--- src/rtl/imem_stream_loader_if.sv ---
// Byte-stream and instruction-memory write-side signal bundle for the loader.
// Latency: none (pure wiring).
// Backpressure: s_valid/s_ready handshake; the write port has no backpressure.
// Ports: start, s_valid, s_ready, s_data (stream side); imem_we, imem_addr,
//   imem_wdata (memory side); cpu_hold, busy, done, error, words_loaded (status).
interface imem_stream_loader_if #(
  parameter int INSTR_ADDRESS_WIDTH = 6,
  parameter int CPU_DATA_WIDTH      = 32
);
  logic                           start;
  logic                           s_valid;
  logic                           s_ready;
  logic [7:0]                     s_data;
  logic                           imem_we;
  logic [INSTR_ADDRESS_WIDTH-1:0] imem_addr;
  logic [CPU_DATA_WIDTH-1:0]      imem_wdata;
  logic                           cpu_hold;
  logic                           busy;
  logic                           done;
  logic                           error;
  logic [15:0]                    words_loaded;

  // Loader side.
  modport slave (
    input  start, s_valid, s_data,
    output s_ready, imem_we, imem_addr, imem_wdata,
           cpu_hold, busy, done, error, words_loaded
  );

  // Host / byte-source side.
  modport master (
    output start, s_valid, s_data,
    input  s_ready, imem_we, imem_addr, imem_wdata,
           cpu_hold, busy, done, error, words_loaded
  );
endinterface

--- src/rtl/imem_stream_loader.sv ---
// Loads a framed byte stream (LEN_LO, LEN_HI, N x 4 bytes LSB first, CSUM) into imem.
// Latency: one imem write the cycle after each word's 4th byte; done the cycle after CSUM.
// Backpressure: s_ready high in every receiving state (one byte/cycle), low in IDLE/DONE.
// Ports: clk, rst (async active-high); bus (imem_stream_loader_if.slave) carrying the
//   stream handshake, the imem write port and the cpu_hold/busy/done/error/words_loaded status.
module imem_stream_loader #(
  parameter int INSTR_ADDRESS_WIDTH = 6,
  parameter int CPU_DATA_WIDTH      = 32
) (
  input  logic                 clk,
  input  logic                 rst,
  imem_stream_loader_if.slave  bus
);

  typedef enum logic [2:0] {
    IDLE, LEN_LO, LEN_HI, DATA, CSUM, DONE
  } state_t;

  // Memory depth as a 17-bit value so word indices up to 65535 compare cleanly.
  localparam logic [16:0] DEPTH = 17'd1 << INSTR_ADDRESS_WIDTH;

  state_t                    state, state_nxt;
  logic [7:0]                len_lo;
  logic [15:0]               len;
  logic [15:0]               word_idx;
  logic [1:0]                byte_cnt;
  logic [7:0]                csum;
  logic [CPU_DATA_WIDTH-1:0] wbuf;
  logic                      ready;
  logic                      accept;

  assign ready  = (state == LEN_LO) || (state == LEN_HI) ||
                  (state == DATA)   || (state == CSUM);
  assign accept = bus.s_valid && ready;

  assign bus.s_ready  = ready;
  assign bus.cpu_hold = (state != IDLE);
  assign bus.busy     = (state != IDLE);
  assign bus.done     = (state == DONE);

  always_ff @(posedge clk or posedge rst) begin
    if (rst) state <= IDLE;
    else     state <= state_nxt;
  end

  always_comb begin
    state_nxt = state;
    case (state)
      IDLE:   if (bus.start) state_nxt = LEN_LO;
      LEN_LO: if (accept)    state_nxt = LEN_HI;
      LEN_HI: if (accept)    state_nxt = ({bus.s_data, len_lo} == 16'd0) ? CSUM : DATA;
      // Leave DATA on the last byte of the last word.
      DATA:   if (accept && (byte_cnt == 2'd3) && ((word_idx + 16'd1) == len))
                state_nxt = CSUM;
      CSUM:   if (accept)    state_nxt = DONE;
      DONE:   state_nxt = IDLE;
      default: state_nxt = IDLE;
    endcase
  end

  always_ff @(posedge clk or posedge rst) begin
    if (rst) begin
      len_lo           <= '0;
      len              <= '0;
      word_idx         <= '0;
      byte_cnt         <= '0;
      csum             <= '0;
      wbuf             <= '0;
      bus.imem_we      <= 1'b0;
      bus.imem_addr    <= '0;
      bus.imem_wdata   <= '0;
      bus.error        <= 1'b0;
      bus.words_loaded <= '0;
    end else begin
      bus.imem_we <= 1'b0;
      if ((state == IDLE) && bus.start) begin
        bus.error        <= 1'b0;
        bus.words_loaded <= '0;
        csum             <= '0;
        byte_cnt         <= '0;
        word_idx         <= '0;
      end
      if (accept) begin
        case (state)
          LEN_LO: begin
            len_lo <= bus.s_data;
            csum   <= csum ^ bus.s_data;
          end
          LEN_HI: begin
            len  <= {bus.s_data, len_lo};
            csum <= csum ^ bus.s_data;
          end
          DATA: begin
            csum                 <= csum ^ bus.s_data;
            wbuf[8*byte_cnt +: 8] <= bus.s_data;
            byte_cnt             <= byte_cnt + 2'd1;
            if (byte_cnt == 2'd3) begin
              word_idx <= word_idx + 16'd1;
              // Words past the end of memory are consumed but never written.
              if ({1'b0, word_idx} < DEPTH) begin
                bus.imem_we      <= 1'b1;
                bus.imem_addr    <= word_idx[INSTR_ADDRESS_WIDTH-1:0];
                bus.imem_wdata   <= {bus.s_data, wbuf[23:0]};
                bus.words_loaded <= bus.words_loaded + 16'd1;
              end else begin
                bus.error <= 1'b1;
              end
            end
          end
          CSUM: begin
            if (bus.s_data != csum) bus.error <= 1'b1;
          end
          default: ;
        endcase
      end
    end
  end

endmodule

--- src/flat_wrapper.sv ---
// flat-port wrapper written by rule: the top's interface ports become plain ports
module imem_stream_loader_flat 
#(
  parameter int INSTR_ADDRESS_WIDTH = 6,
  parameter int CPU_DATA_WIDTH      = 32
)
  (clk, rst, bus_start, bus_s_valid, bus_s_data, bus_s_ready, bus_imem_we, bus_imem_addr, bus_imem_wdata, bus_cpu_hold, bus_busy, bus_done, bus_error, bus_words_loaded);
  imem_stream_loader_if #(.INSTR_ADDRESS_WIDTH(INSTR_ADDRESS_WIDTH), .CPU_DATA_WIDTH(CPU_DATA_WIDTH)) bus_i ();
  input  logic clk;
  input  logic rst;
  input wire logic [$bits(bus_i.start)-1:0] bus_start;
  input wire logic [$bits(bus_i.s_valid)-1:0] bus_s_valid;
  input wire logic [$bits(bus_i.s_data)-1:0] bus_s_data;
  output wire logic [$bits(bus_i.s_ready)-1:0] bus_s_ready;
  output wire logic [$bits(bus_i.imem_we)-1:0] bus_imem_we;
  output wire logic [$bits(bus_i.imem_addr)-1:0] bus_imem_addr;
  output wire logic [$bits(bus_i.imem_wdata)-1:0] bus_imem_wdata;
  output wire logic [$bits(bus_i.cpu_hold)-1:0] bus_cpu_hold;
  output wire logic [$bits(bus_i.busy)-1:0] bus_busy;
  output wire logic [$bits(bus_i.done)-1:0] bus_done;
  output wire logic [$bits(bus_i.error)-1:0] bus_error;
  output wire logic [$bits(bus_i.words_loaded)-1:0] bus_words_loaded;
  assign bus_i.start = bus_start;
  assign bus_i.s_valid = bus_s_valid;
  assign bus_i.s_data = bus_s_data;
  assign bus_s_ready = bus_i.s_ready;
  assign bus_imem_we = bus_i.imem_we;
  assign bus_imem_addr = bus_i.imem_addr;
  assign bus_imem_wdata = bus_i.imem_wdata;
  assign bus_cpu_hold = bus_i.cpu_hold;
  assign bus_busy = bus_i.busy;
  assign bus_done = bus_i.done;
  assign bus_error = bus_i.error;
  assign bus_words_loaded = bus_i.words_loaded;
  imem_stream_loader #(.INSTR_ADDRESS_WIDTH(INSTR_ADDRESS_WIDTH), .CPU_DATA_WIDTH(CPU_DATA_WIDTH)) u_core (.clk(clk), .rst(rst), .bus(bus_i));
endmodule
--- config.mk ---
export PLATFORM = ihp-sg13g2
export DESIGN_NAME = imem_stream_loader_flat
export DESIGN_NICKNAME = d
export VERILOG_FILES = /design/src/rtl/imem_stream_loader_if.sv /design/src/rtl/imem_stream_loader.sv /design/src/flat_wrapper.sv
export SDC_FILE = /design/constraint.sdc
export NUM_CORES = 1
export LEC_CHECK = 0
export BUFFER_PORTS_ARGS = -buffer_cell sg13g2_buf_1
export CORE_MARGIN = 20
export CORE_UTILIZATION = 63
export CTS_CLUSTER_SIZE = 8
export DETAILED_ROUTE_END_ITERATION = 8
export HOLD_SLACK_MARGIN = 0.12
export PLACE_DENSITY_LB_ADDON = 0.05
export SETUP_SLACK_MARGIN = 0.05
export SLEW_MARGIN = 20
export SYNTH_ARGS = -nofsm -noshare
export SYNTH_HDL_FRONTEND = slang
export SYNTH_SLANG_ARGS = --single-unit
--- constraint.sdc ---
create_clock -name clk -period 7.2 [get_ports clk]
set_input_delay 1.44 -clock clk [delete_from_list [all_inputs] [get_ports clk]]
set_output_delay 1.44 -clock clk [all_outputs]
set_load 0.02 [all_outputs]
==> results of run 1 <==
-- metal layers --
layer   global-route usage  vias to the layer above
Metal2               0.240                     2112
Metal3               0.137                       88
Metal1                   -                     2360
Metal4             0.00103                        0
Metal5                   0                        -
-- through the flow --
step / area, um2 / utilization / setup WS, ps / power (W) / hold WS [ps]
finish: 12900 / 0.722 / 4180 / 0.00235 / 310
global route: 12900 / 0.722 / 4040 / 0.00244 / 328
CTS: 12900 / 0.722 / 4180 / 0.00235 / 312
detailed placement: 12000 / 0.673 / 3730 / 0.00182 / 300
global placement: 12000 / 0.673 / 3820 / 0.00180 / 290
floorplan: 11600 / - / 3280 / 0.00170 / 278
-- cells by family (layout without fill, tap and decap cells) --
group                     Yosys count  after routing  synth area share
and+or+nand+nor                   189            189             0.150
DFF                               133            133             0.562
muxes                             100            100             0.156
buffers and inverters              68            195            0.0466
AOI/OAI and AO/OA                  65             65            0.0552
xor gates and xnor gates           24             24            0.0300
-- power groups by stage --
| stage | logic, W | clock network (W) | registers, W |
|---|---|---|---|
| floorplan | 0.000303 | 0 | 0.00140 |
| global placement | 0.000405 | 0 | 0.00140 |
| detailed placement | 0.000416 | 0 | 0.00140 |
| CTS | 0.000418 | 0.000541 | 0.00139 |
| global route | 0.000455 | 0.000577 | 0.00141 |
| finish | 0.000415 | 0.000539 | 0.00139 |
-- worst paths after layout --
path | slack [ps] | depth (start not counted) | end | from
worst max-delay path | 4180 | 8 | u_core.bus.imem_wdata[5] | bus_s_valid
worst min-delay path | 310 | 2 | u_core.csum[3] | u_core.csum[3]
worst max register to register | 4920 | 7 | u_core.bus.imem_wdata[5] | u_core.word_idx[8]
worst min register to register | 310 | 2 | u_core.csum[3] | u_core.csum[3]
max in group asynchronous | 4630 | 7 | u_core.word_idx[5] | rst
min in group asynchronous | 1350 | 2 | u_core.bus.words_loaded[1] | rst
-- state kept, by name, summed over array words and instances, names as in the netlist --
| register | count |
|---|---|
| u_core.bus.error | 1 |
| u_core.state | 3 |
| u_core.bus.words_loaded | 16 |
| u_core.byte_cnt | 2 |
| u_core.bus.imem_addr | 6 |
| u_core.len | 16 |
| u_core.word_idx | 16 |
| u_core.csum | 8 |
| u_core.bus.imem_we | 1 |
| u_core.len_lo | 8 |
| u_core.wbuf | 24 |
| u_core.bus.imem_wdata | 32 |
-- cell type report --
type | count | share of cell area
timing repair buffer | 123 | 0.0690
clock buffer | 49 | 0.0662
sequential | 133 | 0.504
multi-input combinational | 378 | 0.351
clock inverter | 5 | 0.00210
inverter | 18 | 0.00758
-- cell usage in the layout, fill, tap and decap left out, drive strengths merged --
cell / instances
nand2b: 26
dfrbpq: 133
and3: 4
mux2: 100
nor2b: 5
buf: 172
nand3: 15
nor4: 17
nor3: 12
a21o: 6
or3: 1
nand4: 19
and2: 5
a22oi: 4
o21ai: 45
nand2: 34
and4: 1
inv: 23
xor2: 10
nand3b: 5
nor2: 41
a21oi: 6
xnor2: 14
or2: 4
a221oi: 4
-- worst max-delay path: stages --
cell and delay [ps]:
buf_1 130, nand2_1 180, or3_1 250, nor2_1 280, buf_1 310, buf_1 270, buf_1 250, mux2_1 210
==> summary.md, run 1 <==
| Metric | Value |
|---|---|
| DR vias | around 4600 |
| Synth top area share | 0.562 |
| Yosys warning total | 1 |
| Vias/cell | between 6 and 7 |
| IO buf count | ~70 |
| Slew headroom | 0.525 |
| DR pass1 iterations | 4 |
| Maximum fanout along the worst path | 8 |
| DP HPWL | 15400 um |
| CORE AREA | between 15000 and 20000 um2 |
| Antenna cells | 0 |
| Top layer in use | Metal4 |
| H-tree Lvls | 5 |
| Area grow syn2layout | 11.5% |
| Setup Fix Bufs, Post-CTS | 0 |
| Clock power share | 0.230 |
| Failing checks | max-fanout violations |
| Area occupied by multi-input gates | 4540 um2 |
| Pleak | between 300 and 400 nW |
| Starting density of the core | 0.648 |
| Ratio of cells with drive above 1 in the final layout | 0.0793 |
| Filler cells | 760 |
| First-pass GRT wire length | approximately 33000 um |
| F_max | 331 MHz |
| Power Density | around 180 nW/um2 |
| Setup TNS | 0 ps |
| Critical path type | in2reg |
| Placer Congestion | about 0.50 |
| # DRC | 0 |
| Detailed Route Iter0 Violations | 251 |
| Nets | ~700 |
| Routed len/inst | 29.0 um |
| Vias in the first global route | between 4000 and 5000 |
| Die Width | between 150 and 200 um |
| Count leader, synth | dfrbpq_1 |
| Hold-fix buffers, CTS | 0 |
| Psw | about 0.00051 W |
| Total grt overflow | 0 |
| Switching share of power | 0.217 |
| Row count | 35 |
| Clk Tree Root Cell | buf_4 |
| Syn_area_per_cell | roughly 20 um2 |
| Yosys reg bits | 133 |
| Placed insts | roughly 650 |
| Setup Skew | 9.84 ps |
| Well Taps | 0 |
| Die area | 30900 um2 |
| Worst-Margin Slew | 1190 ps |
| RSZ-0062 raised after global routing | false |
| Flop pwr share | 0.593 |
| Min-delay worst type | reg2reg |
| Dominant synthesized flop cell | dfrbpq_1 |
| Metal2 WL | between 10000 and 15000 um |
| Worst-skew pair later-pin latency | 420 ps |
| ANT nets after route | 0 |
| Status | complete, but fails checks |
| Largest net degree at the start of global routing | 17 |
| Seq/Total Area, Yosys | 0.562 |
| DR WL Metal3 | roughly 8800 um |
| Die H | 176 um |
| Worst vdd ir | 2.13 mV |
| Synthesized cell area | about 12000 um2 |
| Final hold violation count | 0 |
| P_int | ~0.0018 W |
| Syn_nets | 591 |
| Clock transition at path regs | around 40 ps |
| Top cells by instance count after synthesis | dfrbpq_1, mux2_1, o21ai_1, nor2_1, buf_1 |
| Req. time, crit path | roughly 7500 ps |
| Element type at the critical path end | flop |
| Pins over their fanout limit | 1 |
| CTS buffer count | a little under 50 |
| Finish-stage setup viols | 0 |
| Synth cell types | 32 |
| Storage cell area | 6520 um2 |
| Synth top area cells | dfrbpq_1, mux2_1, o21ai_1 |
| GRT Util Overall | 0.0913 |
| Max-cap viol count | 0 |
| Cell Count, Final, Fillers Out | approximately 710 |
| Post-CTS sizing | 0 |
| Cell count after synthesis | 579 |
| Top Ports | 72 |
| Minimum clock period | ~3000 ps |
| CTS tree | done |
| Final cycle utilization of the critical path | 0.420 |
| Max Slew Vio Count | 0 |
| Metal4 wire length | around 480 um |
| Final wirelength | between 20000 and 25000 um |
| Nature of the critical path startpoint | primary input |
| CTS sink cnt | 133 |
| Initial antenna violation count | 0 |
| Combinational power share | 0.177 |
| Crit path DAT | 3330 ps |
| Post-synth top area cell | dfrbpq_1 |
| CTS max path bufs | 3 |
No activity file was read; power rests on OpenSTA's default activity.
==> run 2: changes to the inputs <==
--- a/config.mk
+++ b/config.mk
@@ -7,7 +7,7 @@
 export LEC_CHECK = 0
 export BUFFER_PORTS_ARGS = -buffer_cell sg13g2_buf_1
 export CORE_MARGIN = 20
-export CORE_UTILIZATION = 63
+export CORE_UTILIZATION = 58
 export CTS_CLUSTER_SIZE = 8
 export DETAILED_ROUTE_END_ITERATION = 8
 export HOLD_SLACK_MARGIN = 0.12
==> constraint.sdc (replaced) <==
create_clock -name clk -period 2.9 [get_ports clk]
set_input_delay 0.58 -clock clk [delete_from_list [all_inputs] [get_ports clk]]
set_output_delay 0.58 -clock clk [all_outputs]
set_load 0.02 [all_outputs]
==> summary.md, run 2 (synthesized netlist as in run 1, its figures left out) <==
| Metric | Value |
|---|---|
| Placed insts | 659 (was 652) |
| Req. time, crit path | 3150 ps (was 7500 ps) |
| Pleak | 449 nW (was 392 nW) |
| Reg with most FFs | u_core.bus.imem_wdata (unchanged) |
| Setup Skew | 18.7 ps (was 9.84 ps) |
| Total grt overflow | 0 (unchanged) |
| Initial antenna violation count | 0 (unchanged) |
| Row count | 36 (was 35) |
| Cell Count, Final, Fillers Out | 713 (was 706) |
| Fin Hold WS | 302 ps (was 310 ps) |
| Slowest cell on crit path | nand4_1 (was buf_1) |
| Die Width | 181 um (was 176 um) |
| Clock transition at path regs | 20 ps (was 40 ps) |
| Element type at the critical path end | flop (unchanged) |
| Vias in the first global route | 4812 (was 4771) |
| Metal4 wire length | 702 um (was 476 um) |
| First-pass GRT wire length | 33400 um (was 32700 um) |
| Die area | 32900 um2 (was 30900 um2) |
| Post-CTS sizing | 0 (unchanged) |
| Vias/cell | 6.58 (was 6.46) |
| Power Density | 499 nW/um2 (was 181 nW/um2) |
| Final cycle utilization of the critical path | 0.691 |
| DR WL Metal3 | 9150 um (was 8790 um) |
| Nature of the critical path startpoint | flop (was primary input) |
| # DRC | 0 (unchanged) |
| ANT nets after route | 0 (unchanged) |
| Worst vdd ir | 5.01 mV (was 2.13 mV) |
| Well Taps | 0 (unchanged) |
| Top cell family by delay on the critical path | simple AND/OR/NAND/NOR gates (was buffers and inverters) |
| Finish-stage setup viols | 0 (unchanged) |
| H-tree Lvls | 5 (unchanged) |
| CTS max path bufs | 3 (unchanged) |
| Area grow syn2layout | 17.6% (was 11.5%) |
| Commonest non-fill, non-tap cell in the layout | dfrbpq_1 (unchanged) |
| Max-cap viol count | 0 (unchanged) |
| RSZ-0062 raised after global routing | false (unchanged) |
| Critical Path Max Stage Delay | 470 ps (was 310 ps) |
| Failing checks | max-fanout violations (unchanged) |
| Min-delay worst type | reg2reg (unchanged) |
| Slew headroom | 0.798 (was 0.525) |
| Filler cells | 834 (was 760) |
| Worst-skew pair later-pin latency | 370 ps (was 420 ps) |
| Metal2 WL | 11300 um (was 11200 um) |
| DR pass1 iterations | 4 (unchanged) |
| Cells along the critical path | nand4_1 > nor4_1 > mux2_1 > a221oi_1 > and3_2 > a21o_1 (was buf_1 > nand2_1 > or3_1 > nor2_1 > buf_1 > buf_1 > buf_1 > mux2_1) |
| Largest net degree at the start of global routing | 17 (unchanged) |
| Final hold violation count | 0 (unchanged) |
| Starting density of the core | 0.604 (was 0.648) |
| Placer Congestion | 0.503 (was 0.498) |
| Top Registers | u_core.bus.imem_wdata (32), u_core.wbuf (24) (unchanged) |
| Number of flip-flops in the largest register | 32 (unchanged) |
| Maximum fanout along the worst path | 8 (unchanged) |
| Hold-fix buffers, CTS | 0 (unchanged) |
| DR vias | 4692 (was 4560) |
| Buf+Inv Stages, Crit Path | 0 (was 4) |
| Final wirelength | 21200 um (was 20500 um) |
| Status | complete, but fails checks (unchanged) |
| Worst-Margin Slew | 507 ps (was 1190 ps) |
| Detailed Route Iter0 Violations | 215 (was 251) |
| Critical path type | reg2reg (was in2reg) |
| Commonest cells after routing, fill and taps aside | dfrbpq_1, buf_1, mux2_1 (unchanged) |
| DP HPWL | 15900 um (was 15400 um) |
| Setup Fix Bufs, Post-CTS | 0 (unchanged) |
| CTS tree | done (unchanged) |
| Nets | 722 (was 715) |
| Clk Tree Root Cell | buf_8 (was buf_4) |
| Final WS setup | 895 ps (was 4180 ps) |
| Top Ports | 72 (unchanged) |
| IO buf count | 71 (unchanged) |
| Crit path DAT | 2250 ps (was 3330 ps) |
| Max Slew Vio Count | 0 (unchanged) |
| GRT Util Overall | 0.0870 (was 0.0913) |
| CTS buffer count | 49 (unchanged) |
| Antenna cells | 0 (unchanged) |
| Routed len/inst | 29.8 um (was 29.0 um) |
| Pins over their fanout limit | 1 (unchanged) |
| CTS sink cnt | 133 (unchanged) |
| Minimum clock period | around 2000 ps |
| Ratio of cells with drive above 1 in the final layout | 0.0842 (was 0.0793) |
| CORE AREA | 19200 um2 (was 17900 um2) |
| Final Total Pwr | 0.00680 W (was 0.00235 W) |
| F_max | 499 MHz |
| Pre-CTS setup slack | 679 ps (was 3730 ps) |
| Setup TNS | 0 ps (unchanged) |
| Die H | 181 um (was 176 um) |
-- run 2: final timing paths --
| path | from | end | slack (ps) | depth (start not counted) |
|---|---|---|---|---|
| max | u_core.word_idx[2] | u_core.state[2] | 890 | 6 |
| min | u_core.bus.words_loaded[5] | u_core.bus.words_loaded[5] | 300 | 1 |
| max reg2reg | u_core.word_idx[2] | u_core.state[2] | 890 | 6 |
| min reg2reg | u_core.bus.words_loaded[5] | u_core.bus.words_loaded[5] | 300 | 1 |
| max in group asynchronous | rst | u_core.bus.imem_addr[4] | 1710 | 5 |
| min in group asynchronous | rst | u_core.bus.imem_wdata[18] | 470 | 2 |
-- run 2: stage by stage --
step                       util  cell area [um2]
after floorplan               -            11600
after global placement    0.630            12100
after detailed placement  0.630            12100
after CTS                 0.710            13600
after global routing      0.710            13600
final                     0.710            13600
-- run 2: area by class of cell --
class / count / area [um2] / area share
inverters: 18 / 99.8 / 0.00732
flip-flops and latches: 133 / 6520 / 0.478
multi-input cells: 378 / 4540 / 0.333
clock inverters: 5 / 27.2 / 0.00200
repair buffers: 130 / 949 / 0.0696
clock buffers: 49 / 1500 / 0.110
-- run 2: power by group --
group	internal, W	switching, W
sequential	0.00323	0.000236
combinational	0.000518	0.000523
clock	0.00164	0.000658
total	0.00538	0.00142
-- run 2: layer usage --
metal   GRT usage  part of all wire  vias up
Metal1          -                 -     2391
Metal2      0.225              0.53     2174
Metal3      0.133              0.43      125
Metal4   0.000949             0.033        2
Metal5          0           0.00075        -
==> run 3: changes to the inputs <==
==> constraint.sdc (replaced) <==
create_clock -name clk -period 2.07 [get_ports clk]
set_input_delay 0.414 -clock clk [delete_from_list [all_inputs] [get_ports clk]]
set_output_delay 0.414 -clock clk [all_outputs]
set_load 0.02 [all_outputs]
==> summary.md, run 3 (synthesized netlist as in run 1, its figures left out) <==
| Metric | Value |
|---|---|
| Placed insts | 666 (was 659) |
| GRT Util Overall | 0.0895 (was 0.0870) |
| Cell Count, Final, Fillers Out | 720 (was 713) |
| Antenna cells | 0 (unchanged) |
| Commonest cells after routing, fill and taps aside | dfrbpq_1, buf_1, mux2_1 (unchanged) |
| Slew headroom | 0.847 (was 0.798) |
| Vias in the first global route | 4834 (was 4812) |
| Pleak | 445 nW (was 449 nW) |
| Nets | 729 (was 722) |
| Placer Congestion | 0.504 (was 0.503) |
| Largest net degree at the start of global routing | 17 (unchanged) |
| Final hold violation count | 0 (unchanged) |
| Crit path DAT | 2050 ps (was 2250 ps) |
| CTS tree | done (unchanged) |
| Setup Skew | 8.14 ps (was 18.7 ps) |
| Starting density of the core | 0.604 (unchanged) |
| CTS max path bufs | 3 (unchanged) |
| Reg with most FFs | u_core.bus.imem_wdata (unchanged) |
| Element type at the critical path end | flop (unchanged) |
| Nature of the critical path startpoint | flop (unchanged) |
| Critical path type | reg2reg (unchanged) |
| Hold-fix buffers, CTS | 0 (unchanged) |
| Ratio of cells with drive above 1 in the final layout | 0.0903 (was 0.0842) |
| Routed len/inst | 29.9 um (was 29.8 um) |
| Die Width | 181 um (unchanged) |
| Slowest cell on crit path | dfrbpq_1 (was nand4_1) |
| Pins over their fanout limit | 1 (unchanged) |
| Worst vdd ir | 7.08 mV (was 5.01 mV) |
| DR WL Metal3 | 9330 um (was 9150 um) |
| Row count | 36 (unchanged) |
| Setup Fix Bufs, Post-CTS | 0 (unchanged) |
| CTS buffer count | 49 (unchanged) |
| Cells along the critical path | nand4_1 > buf_1 > buf_1 > nor3_1 > mux2_1 > nand4_1 > nor4_2 > a21o_1 (was nand4_1 > nor4_1 > mux2_1 > a221oi_1 > and3_2 > a21o_1) |
| Fin Hold WS | 296 ps (was 302 ps) |
| Metal2 WL | 11600 um (was 11300 um) |
| Setup TNS | 0 ps (unchanged) |
| Commonest non-fill, non-tap cell in the layout | dfrbpq_1 (unchanged) |
| Max-cap viol count | 0 (unchanged) |
| Top Registers | u_core.bus.imem_wdata (32), u_core.wbuf (24) (unchanged) |
| Number of flip-flops in the largest register | 32 (unchanged) |
| Power Density | 694 nW/um2 (was 499 nW/um2) |
| Top Ports | 72 (unchanged) |
| Worst-Margin Slew | 383 ps (was 507 ps) |
| Failing checks | max-fanout violations (unchanged) |
| DP HPWL | 16000 um (was 15900 um) |
| Vias/cell | 6.55 (was 6.58) |
| Finish-stage setup viols | 0 (unchanged) |
| Die H | 181 um (unchanged) |
| Minimum clock period | 1800 ps (was 2010 ps) |
| Max Slew Vio Count | 0 (unchanged) |
| Post-CTS sizing | 0 (unchanged) |
| Detailed Route Iter0 Violations | 224 (was 215) |
| Final wirelength | 21600 um (was 21200 um) |
| Clk Tree Root Cell | buf_8 (unchanged) |
| First-pass GRT wire length | 33800 um (was 33400 um) |
| Worst-skew pair later-pin latency | 360 ps (was 370 ps) |
| CTS sink cnt | 133 (unchanged) |
| ANT nets after route | 0 (unchanged) |
| H-tree Lvls | 5 (unchanged) |
| Req. time, crit path | 2320 ps (was 3150 ps) |
| Min-delay worst type | in2reg (was reg2reg) |
| Critical Path Max Stage Delay | 280 ps (was 470 ps) |
| Status | complete, but fails checks (unchanged) |
| Clock transition at path regs | 30 ps (was 20 ps) |
| Maximum fanout along the worst path | 8 (unchanged) |
| DR pass1 iterations | 4 (unchanged) |
| Total grt overflow | 0 (unchanged) |
| # DRC | 0 (unchanged) |
| F_max | 555 MHz (was 499 MHz) |
| Die area | 32900 um2 (unchanged) |
| RSZ-0062 raised after global routing | false (unchanged) |
| CORE AREA | 19200 um2 (unchanged) |
| Well Taps | 0 (unchanged) |
| IO buf count | 71 (unchanged) |
| Metal4 wire length | 597 um (was 702 um) |
| Area grow syn2layout | 18.8% (was 17.6%) |
| Final cycle utilization of the critical path | 0.871 (was 0.691) |
| Initial antenna violation count | 0 (unchanged) |
| DR vias | 4718 (was 4692) |
-- run 3: cell count changes in the layout (fill, tap and decap cells not counted) --
cell   previous run  this run
buf_1           127       129
buf_4             0         1
buf_8            33        38
buf_2             3         2
-- run 3: area by class of cell --
cell class / count / area, um2
inverter: 18 / 99.8
multi-input combinational: 378 / 4540
clock buffer: 49 / 1500
fill: 831 / 5430
sequential: 133 / 6520
clock inverter: 5 / 27.2
timing repair buffer: 137 / 1090
-- run 3: power by group --
group          switching [W]  internal (W)
clock               0.000941       0.00229
combinational       0.000731      0.000739
sequential          0.000333       0.00452
-- run 3: worst paths after layout --
kind	start	endpoint	slack, ps	depth (start not counted)
setup / recovery	u_core.word_idx[2]	u_core.state[2]	270	8
hold / removal	bus_s_data[3]	u_core.csum[3]	300	3
setup reg to reg	u_core.word_idx[2]	u_core.state[2]	270	8
hold reg to reg	u_core.bus.imem_wdata[22]	u_core.bus.imem_wdata[22]	310	1
max in group asynchronous	rst	u_core.bus.imem_wdata[24]	1190	4
min in group asynchronous	rst	u_core.bus.imem_wdata[2]	520	3
-- run 3: metrics by stage --
step	utilization	total power (W)	cell area, um2	worst slack (ps)
after global routing	0.717	0.00991	13800	119
after global placement	0.637	0.00630	12200	314
final	0.717	0.00956	13800	267
after detailed placement	0.637	0.00635	12200	282
after floorplan	-	0.00591	11600	286
after CTS	0.717	0.00959	13800	283
-- run 3: worst max-delay path, delay by kind of cell, from the launching register on --
kind | cells | cell delay, ps
simple gates | 4 | 780
buf+inv | 2 | 340
flops | 1 | 280
mux | 1 | 160
compound gates | 1 | 140
-- run 3: metal layers --
layer | track usage | share of wire
Metal3 | 0.135 | 0.43
Metal5 | 0 | 0.0018
Metal2 | 0.234 | 0.54
Metal4 | 0.00149 | 0.028
